--- config.mk ---
export PLATFORM = asap7
export DESIGN_NAME = reg_dump_unit
export DESIGN_NICKNAME = d
export VERILOG_FILES = /design/src/rtl/reg_dump_unit.sv
export SDC_FILE = /design/constraint.sdc
export NUM_CORES = 1
export LEC_CHECK = 0
export ABC_AREA = 1
export BUFFER_PORTS_ARGS = -buffer_cell BUFx2_ASAP7_75t_R
export CAP_MARGIN = 30
export CORE_UTILIZATION = 30
export CORNER = BC
export CTS_CLUSTER_DIAMETER = 40
export DETAILED_ROUTE_END_ITERATION = 7
export PLACE_DENSITY = 0.53
export SYNTH_ARGS = -nofsm -noshare
export SYNTH_HDL_FRONTEND = slang
export SYNTH_SLANG_ARGS = --single-unit
--- constraint.sdc ---
# times in ps, capacitances in fF
create_clock -name clk_i -period 200 [get_ports clk_i]
set_clock_uncertainty 15 [all_clocks]
set_input_delay 20 -clock clk_i [delete_from_list [all_inputs] [get_ports clk_i]]
set_output_delay 20 -clock clk_i [all_outputs]
set_load 2 [all_outputs]
--- src/rtl/reg_dump_unit.sv ---
// Register-file dump engine: walks RF indices 0..NUM_REGS-1 after a programmed
// cycle count or a start pulse, and streams each entry out over valid/ready.
module reg_dump_unit #(
  parameter int DATA_W    = 32,
  parameter int NUM_REGS  = 13,
  parameter int IDX_W     = 5,
  parameter int CNT_W     = 16,
  parameter int END_COUNT = 14,
  parameter int PERIODIC  = 0
) (
  input  logic              clk_i,
  input  logic              rst_i,
  input  logic              start_i,
  output logic [IDX_W-1:0]  rf_addr_o,
  input  logic [DATA_W-1:0] rf_data_i,
  output logic              dump_valid_o,
  input  logic              dump_ready_i,
  output logic [IDX_W-1:0]  dump_idx_o,
  output logic [DATA_W-1:0] dump_data_o,
  output logic              busy_o,
  output logic              done_o,
  output logic [CNT_W-1:0]  cycle_cnt_o
);

  localparam logic [2:0] S_IDLE  = 3'd0;
  localparam logic [2:0] S_FETCH = 3'd1;
  localparam logic [2:0] S_SEND  = 3'd2;
  localparam logic [2:0] S_DONE  = 3'd3;
  localparam logic [2:0] S_HALT  = 3'd4;

  localparam logic [CNT_W-1:0] TRIG_CNT = CNT_W'((END_COUNT == 0) ? 0 : END_COUNT - 1);
  localparam logic [IDX_W-1:0] LAST_IDX = IDX_W'(NUM_REGS - 1);

  logic [2:0]        r_state;
  logic [IDX_W-1:0]  r_idx;
  logic [CNT_W-1:0]  r_cnt;
  logic              r_valid;
  logic [IDX_W-1:0]  r_didx;
  logic [DATA_W-1:0] r_data;

  logic w_auto;
  logic w_clr;

  assign w_auto = (END_COUNT != 0) && (r_cnt == TRIG_CNT);
  assign w_clr  = (r_state == S_DONE) && (PERIODIC != 0);

  // RF address follows the walk index; it only moves on trigger or accept,
  // so it is stable (and deterministic) outside FETCH.
  assign rf_addr_o    = r_idx;
  assign dump_valid_o = r_valid;
  assign dump_idx_o   = r_didx;
  assign dump_data_o  = r_data;
  assign cycle_cnt_o  = r_cnt;
  assign done_o       = (r_state == S_DONE);
  assign busy_o       = (r_state == S_FETCH) || (r_state == S_SEND) || (r_state == S_DONE);

  always_ff @(posedge clk_i or posedge rst_i) begin
    if (rst_i) begin
      r_state <= S_IDLE;
      r_idx   <= '0;
      r_cnt   <= '0;
      r_valid <= 1'b0;
      r_didx  <= '0;
      r_data  <= '0;
    end else begin
      if (w_clr)
        r_cnt <= '0;
      else if (r_cnt != '1)
        r_cnt <= r_cnt + CNT_W'(1);

      case (r_state)
        S_IDLE: begin
          if (start_i || w_auto) begin
            r_idx   <= '0;
            r_state <= S_FETCH;
          end
        end
        S_FETCH: begin
          r_data  <= rf_data_i;
          r_didx  <= r_idx;
          r_valid <= 1'b1;
          r_state <= S_SEND;
        end
        S_SEND: begin
          // valid is registered, so ready never reaches it combinationally
          if (dump_ready_i) begin
            r_valid <= 1'b0;
            if (r_idx == LAST_IDX) begin
              r_state <= S_DONE;
            end else begin
              r_idx   <= r_idx + IDX_W'(1);
              r_state <= S_FETCH;
            end
          end
        end
        S_DONE: begin
          r_state <= (PERIODIC != 0) ? S_IDLE : S_HALT;
        end
        S_HALT: begin
          if (start_i) begin
            r_idx   <= '0;
            r_state <= S_FETCH;
          end
        end
        default: r_state <= S_IDLE;
      endcase
    end
  end

endmodule

After elaboration in Yosys (flattened, before gate mapping)
Index checks and enable logic that the tools add are counted.
- bits of input ports: 36
- output and inout port bits: 61
- bits in writable memories: 0
- memories: 0
- latch bits: 0
- word-level logic and storage cells: 40
- bits in read-only memories: 0
- bits in registers: 62
- bitwise logic cells: 0
- add/sub/neg operators: 2
- divide/modulo/power cells: 0
- equality and inequality tests: 11
- multiply operators: 0
- mux-type cells: 12
- $lt $le $gt $ge: 0
- reduce and logical (&&, ||, !) cells: 9
- shifts and indexed selects: 0
- operators with widths (kind ; count):
    two-way mux 5 bit ; 4
    adder 16 x 1 -> 16 bit, second input constant ; 1
    equality test 16 x 4 -> 1 bit, second input constant ; 1
    inequality test 16 bit, second input constant ; 1
    case mux 3 bit (5 select lines) ; 1
    case mux 5 bit (3 select lines) ; 1
    two-way mux 3 bit ; 3
    inequality test 2 bit, second input constant ; 4
    equality test 3 x 2 -> 1 bit, second input constant ; 2
    adder 5 x 1 -> 5 bit, second input constant ; 1
    equality test 5 x 4 -> 1 bit, second input constant ; 1
    AND reduction 5 bit ; 1
    equality test 3 x 1 -> 1 bit, second input constant ; 1
    equality test 3 bit, second input constant ; 1
    zero test 3 bit ; 1
    logical OR 1 bit ; 3
    AND reduction 3 bit ; 1
    nonzero test 3 bit ; 1
    two-way mux 2 bit ; 1
    case mux 1 bit (2 select lines) ; 1
    AND reduction 2 bit ; 1
    nonzero test 2 bit ; 1
    two-way mux 1 bit ; 1

Depth between registers and ports, before layout
Gate-level depths: netlist of run 1.
- depth after elaboration: 4
- depth in mapped cells: 8
- gate-level depth less buffers: 8

Least setup slack after synthesis of run 1
OpenSTA, ideal clock, no wires.
- path kind: register to register
- from: register r_cnt[0] (netlist: cycle_cnt_o[0])
- to: register r_cnt[13] (netlist: cycle_cnt_o[13])
- stages on the path, launching flop included: 9
- period minus slack after synthesis: 204.4 ps
- arrival time: 183.4 ps
- data required time: 178.9 ps
- setup time: 6.1 ps
- slack: -4.4 ps
- cells stage by stage: DFFASRHQNx1 -> NOR2x2 -> NAND2x2 -> NOR2x2 -> AND3x4 -> AND2x4 -> NAND2x2 -> BUFx6f -> OAI21x1
- word-level cells in the longest chain between the ends: 1
- elaborated cells on any way between the ends: 2
- those cells by class: add/sub: 1; eq/ne: 1
- ends and longest elaborated chain (element ; line ; RTL):
    from (decl) ; 36 ; logic [CNT_W-1:0] r_cnt;
    from (signal assigned) ; 69 ; r_cnt <= r_cnt + CNT_W'(1);
    adder 16 x 1 -> 16 bit or inequality test 16 bit (tied branches) ; 69, 68 ;
Parallel ways exist; a longest one is shown, timed or not.
A chain may end at the register's enable or synchronous reset.

Worst setup path after layout of run 1
- from: register r_state[2]
- to: output port done_o
- word-level cells in the longest chain between the ends: 1
- ends and longest elaborated chain (element ; line ; RTL):
    from (decl) ; 34 ; logic [2:0] r_state;
    from (signal assigned) ; 97 ; r_state <= (PERIODIC != 0) ? S_IDLE : S_HALT;
    equality test 3 x 2 -> 1 bit ; 54 ; assign done_o = (r_state == S_DONE);
    to (decl) ; 21 ; output logic done_o,
Every way passes these cells.

==> results.toml, run 1 <==
[floorplanning]
die_w_um = 14.39
ios = 97
fp-row-count = 45
dieHeight_um = 14.39
dieArea_um2 = 207.2
coreArea_um2 = 150.2
start_util_pct = 30.67

[grt]
grt.total_usage_pct = 6.301
grt_pass1_wl_mm = 1.688
grt_overflow = 0
grt_max_degree = 31
grt_pass1_vias = 3614

[cts]
insertion_delay_ps = 47
cts_buffers = 9
cts_max_path_buffers = 2
numClockSinks = 62
cts_root_buffer = "BUFx4"
clk_pin_slew_ps = 16
cts_tree = "built"
h-tree-depth = 3

[synthesis]
yosysUniqueCellTypes = 23
yosys_warnings = 1
yosysSeqAreaShare_pct = 51.00
ys_seq_elements = 62
syn_avg_cell_area_um2 = 0.1384
postSynthCellCount = 333
synth_area_um2 = 46.09

[final_layout]
layout_commonest_cell = "BUFx2"
area_growth_pct = 53.12
fin_nets = 662
layoutNonFillerInstCount = 721
n_antenna_cell = 0
final_cell_mix = "BUFx2, NOR2x1, INVx1, DFFASRHQNx1, TIEHIx1"
stdcell_area_um2 = 70.57
layout-drive-gt1-share_pct = 44.37
fin_util_pct = 46.97

[placed_design]
dp_hpwl_um = 726.1
dpl_cell_area_um2 = 60.04
gp_congestion = 0.5405
placed_cells = 596
preCtsSetupSlack_ps = 5.674
io_buffers = 96

[worst_setup_path]
worstSetupEndpointType = "primary output"
worstPathRequired_ps = 165
cp_max_fo = 4
critPathBufInv = 3
crit_slowest_cell = "DFFASRHQNx1"
worst_path_largest_cell_delay_ps = 44
path_class = "flip-flop to primary output"
path_common_cell = "BUFx3"
path_delay_family = "buffers and inverters"
start_kind = "flip-flop"
crit_arrival_ps = 159
crit_chain = "BUFx3 > BUFx6f > AND3x1 > BUFx3"

[routing]
remaining_drc_errors = 0
wl_per_cell_um = 1.448
first_pass_iters = 3
vias_per_cell = 5.264
drt.antenna.violating_nets = 0
totalWireLength_mm = 1.044
num_vias = 3795
drtIter0Drc = 78

[sta]
relSlewSlack_pct = 80.59
setup_viol = 0
finalWorstSetupSlack_ps = 5.812
rsz0062_at_grt = "true"
setup_tns_ps = 0
post-route-period-util_pct = 97.09
hold_slack_ps = 4.020
finalMaxSlewViolations = 0
post-route-min-period_ps = 194.2
tightest_slew_ps = 62.10
fmax_ghz = 5.150
hold_violations = 0

[pwr]
p_int_mw = 1.495
leakagePower_nw = 35.84
p_seq_share_pct = 32.1
ir_drop_mv = 7.653
p_sw_share_pct = 39.49
pwr-share-comb_pct = 51.5
p_sw_mw = 0.9757
total_power_mw = 2.471
power_frac_clock_pct = 16.4
p_per_area_nw_per_um2 = 35020

[flow_run]
max_cap_viol_count = 0

[status]
status = "completed"

[hold_path]
hp-class = "primary input to flip-flop"
synthesized netlist by cell type:
| master | count | area share (%) |
|---|---|---|
| BUFx6f | 1 | 0.32 |
| AO21x1 | 45 | 8.5 |
| BUFx2 | 7 | 1.1 |
| DFFASRHQNx1 | 62 | 51 |
| AOI21x1 | 10 | 2.5 |
| INVx2 | 3 | 0.38 |
| AND3x1 | 15 | 2.8 |
| NOR2x1 | 66 | 13 |
| TIEHIx1 | 1 | 0.095 |
| OA21x2 | 4 | 0.89 |
| XOR2x2 | 9 | 3.1 |
| OAI21x1 | 2 | 0.51 |
| NOR2x2 | 2 | 0.63 |
| AND3x4 | 2 | 0.89 |
| AND2x2 | 3 | 0.57 |
| NAND2x2 | 2 | 0.63 |
| NOR3x1 | 1 | 0.35 |
| XNOR2x2 | 1 | 0.35 |
| AND2x4 | 1 | 0.32 |
| NAND3x1 | 4 | 1.4 |
| NAND2x1 | 23 | 4.4 |
| BUFx3 | 1 | 0.19 |
| INVx1 | 68 | 6.5 |
routing by layer:
| metal | wire [µm] | GRT usage (%) |
|---|---|---|
| M2 | 426 | 14.47 |
| M3 | 484 | 11.70 |
| M4 | 86 | 2.160 |
| M5 | 47 | 2.724 |
| M6 | 0 | 0 |
| M7 | 0 | 0 |
registers in the layout, summed over array words and instances, names as in the netlist:
signal / count
dump_data_o: 32
dump_valid_o: 1
r_state: 3
cycle_cnt_o: 16
dump_idx_o: 5
rf_addr_o: 5
kinds of logic after synthesis:
logic type | count (synthesis) | share of synthesized area, %
XOR/XNOR | 10 | 3.480
flip-flops | 62 | 51.00
other | 1 | 0.09491
AND/OR/NAND/NOR | 119 | 24.52
buffers and inverters | 80 | 8.447
AO/OA/AOI/OAI | 61 | 12.46
area by class of cell:
cell class,count,area [µm²]
well taps,90,2.624
clock buffers,13,1.691
multi-input cells,191,19.10
tie cells,62,2.712
flip-flops and latches,62,23.50
clock inverters,3,0.2770
inverters,71,3.208
fillers,795,79.68
repair buffers,229,17.45
worst reg2reg max path, stage by stage, from the launching register on:
cell         delay, ps
DFFASRHQNx1         44
BUFx3               20
BUFx3               15
AND3x4              22
BUFx6f              24
NOR2x1              14
AO21x1              13
BUFx2               13
power groups by stage:
| stage | Combinational (mW) | Clock (mW) | Sequential, mW |
|---|---|---|---|
| detailed placement | 1.15 | 0 | 0.809 |
| finish | 1.27 | 0.406 | 0.792 |
| global placement | 1.14 | 0 | 0.805 |
| floorplan | 0.840 | 0 | 0.800 |
| CTS | 1.24 | 0.415 | 0.792 |
| global route | 1.34 | 0.428 | 0.802 |
path summary, 6_finish.rpt:
kind	depth (start not counted)	to	startpoint	slack, ps
min in group asynchronous	6	r_state[1]	rst_i	13
setup / recovery	4	done_o	r_state[2]	6
setup reg to reg	7	dump_data_o[27]	r_state[2]	7
hold / removal	5	dump_valid_o	dump_ready_i	4
max in group asynchronous	6	cycle_cnt_o[1]	rst_i	130
hold reg to reg	2	dump_valid_o	dump_valid_o	32
repair_timing:
item	4_1_cts	5_1_grt
hold buffers	102	0
gates cloned	0	1
pin swaps	0	2
hold endpoints to repair	54	0
endpoints found under the setup margin	1	25
gates resized for setup	0	9
setup buffers	2	5
Power figures use the tool's default switching activity.
==> run 2, diff against run 1 <==
--- a/config.mk
+++ b/config.mk
@@ -10,9 +10,11 @@
 export CAP_MARGIN = 30
 export CORE_UTILIZATION = 30
 export CORNER = BC
+export CTS_BUF_LIST = BUFx16f_ASAP7_75t_R
 export CTS_CLUSTER_DIAMETER = 40
 export DETAILED_ROUTE_END_ITERATION = 7
 export PLACE_DENSITY = 0.53
+export SETUP_SLACK_MARGIN = 50.0
 export SYNTH_ARGS = -nofsm -noshare
 export SYNTH_HDL_FRONTEND = slang
 export SYNTH_SLANG_ARGS = --single-unit
==> results.toml, run 2 (synthesis results as in run 1) <==
[worst_setup_path]
worstSetupEndpointType = "flip-flop"
path_class = "flip-flop to flip-flop"
ff2ff_setup_slack_ps = 11
reg2reg_from = "cycle_cnt_o[1]"
start_kind = "flip-flop"
crit_arrival_ps = 195
rr_endpoint = "cycle_cnt_o[7]"
rr_worst_depth = 7
crit_slowest_cell = "DFFASRHQNx1"
worstPathRequired_ps = 206
worst_path_largest_cell_delay_ps = 53
cp_max_fo = 6
crit_chain = "NOR2x2 > NAND2x2 > NOR2x2 > AND3x4 > AND2x4 > NAND2x2 > NAND2x1"

[floorplanning]
coreArea_um2 = 150.2
start_util_pct = 30.67
dieHeight_um = 14.39
dieArea_um2 = 207.2
fp-row-count = 45
ios = 97
die_w_um = 14.39

[sta]
setup_tns_ps = 0
fmax_ghz = 5.301
relSlewSlack_pct = 80.22
setup_viol = 0
finalMaxSlewViolations = 0
post-route-min-period_ps = 188.7
tightest_slew_ps = 63.30
hold_slack_ps = 3.891
post-route-period-util_pct = 94.33
rsz0062_at_grt = "true"
hold_violations = 0

[final_layout]
layoutNonFillerInstCount = 726
layout-drive-gt1-share_pct = 50.63
fill_cells = 808
stdcell_area_um2 = 76.52
area_growth_pct = 66.02
final_cell_mix = "BUFx2, BUFx3, DFFASRHQNx1, TIEHIx1, INVx1"
n_antenna_cell = 0
fin_nets = 667
layout_commonest_cell = "BUFx2"
largest_register_ffs = 32

[placed_design]
dpl_cell_area_um2 = 61.28
io_buffers = 96
placed_cells = 595
gp_congestion = 0.5572
dp_hpwl_um = 735.5

[grt]
grt_pass1_vias = 3759
grt.total_usage_pct = 6.529
grt_max_degree = 31
grt_overflow = 0
grt_pass1_wl_mm = 1.749

[cts]
h-tree-depth = 3
clk_pin_slew_ps = 8
cts_max_path_buffers = 2
cts_buffers = 9
insertion_delay_ps = 38
cts_tree = "built"
cts_root_buffer = "BUFx16f"
numClockSinks = 62

[hold_path]
min_path_cells = 4
min_from = "dump_ready_i"
whs_endpoint = "r_state[1]"
hp-class = "primary input to flip-flop"

[pwr]
leakagePower_nw = 44.35
total_power_mw = 3.016
p_per_area_nw_per_um2 = 39420
ir_drop_mv = 8.728

[routing]
num_vias = 3788
remaining_drc_errors = 0
first_pass_iters = 3
drtIter0Drc = 56
vias_per_cell = 5.218
topRoutingLayerUsed = "M5"
wl_m4_um = 88
wl_m3_um = 516
totalWireLength_mm = 1.080
wl_per_cell_um = 1.488
drt.antenna.violating_nets = 0
m2_length_um = 430

[status]
status = "completed"

[flow_run]
max_cap_viol_count = 0
## run 2: metal layers
layer / vias up / track usage (%)
M2: 2033 / 14.20
M4: 54 / 2.179
M5: 0 / 2.882
M6: 0 / 0
M3: 161 / 12.78
M7: - / 0
M1: 1540 / -
## run 2: worst max-delay path, delay by kind of cell, from the launching register on
family / cells / cell delay, ps
flip-flops: 1 / 53
AND/OR/NAND/NOR: 7 / 100
## run 2: timing repair
item / CTS / global route
pin swaps: 17 / 10
setup buffers: 32 / 11
endpoints found under the setup margin: 84 / 86
resized for setup: 62 / 15
cloned: 5 / 0
endpoints found under the hold margin: 50 / 0
hold buffers: 67 / 0
## run 2: how the worst max path moves through the flow
stage	from	endpoint	slack [ps]	cells past startpoint
2_1_floorplan	cycle_cnt_o[0]	cycle_cnt_o[0]	-4	8
3_3_place_gp	cycle_cnt_o[6]	cycle_cnt_o[10]	5	6
3_5_place_dp	cycle_cnt_o[6]	cycle_cnt_o[10]	3	6
4_1_cts	r_state[2]	busy_o	12	5
5_1_grt	r_state[2]	rf_addr_o[3]	5	10
6_report	cycle_cnt_o[1]	cycle_cnt_o[7]	11	7
## run 2: per-stage QoR
| stage | util [%] | setup WS (ps) |
|---|---|---|
| 6_report | 50.93 | 11.34 |
| 3_3_place_gp | 40.79 | 4.675 |
| 2_1_floorplan | - | -3.962 |
| 5_1_grt | 50.93 | 4.603 |
| 3_5_place_dp | 40.79 | 2.642 |
| 4_1_cts | 49.83 | 12.13 |
## run 2: cell type report
type                       instances  area, µm²  share of cell area (%)
sequential                        62      23.50                   30.72
multi-input combinational        192      20.70                   27.06
timing repair buffer             233      20.05                   26.20
inverter                          71      3.543                   4.630
clock buffer                       9      2.887                   3.773
tie                               62      2.712                   3.544
tap                               90      2.624                   3.430
clock inverter                     7     0.4957                  0.6479
## run 2: power by group
| group | internal (mW) | switching (mW) |
|---|---|---|
| Combinational | 0.794 | 0.753 |
| Clock | 0.422 | 0.229 |
| Sequential | 0.670 | 0.149 |
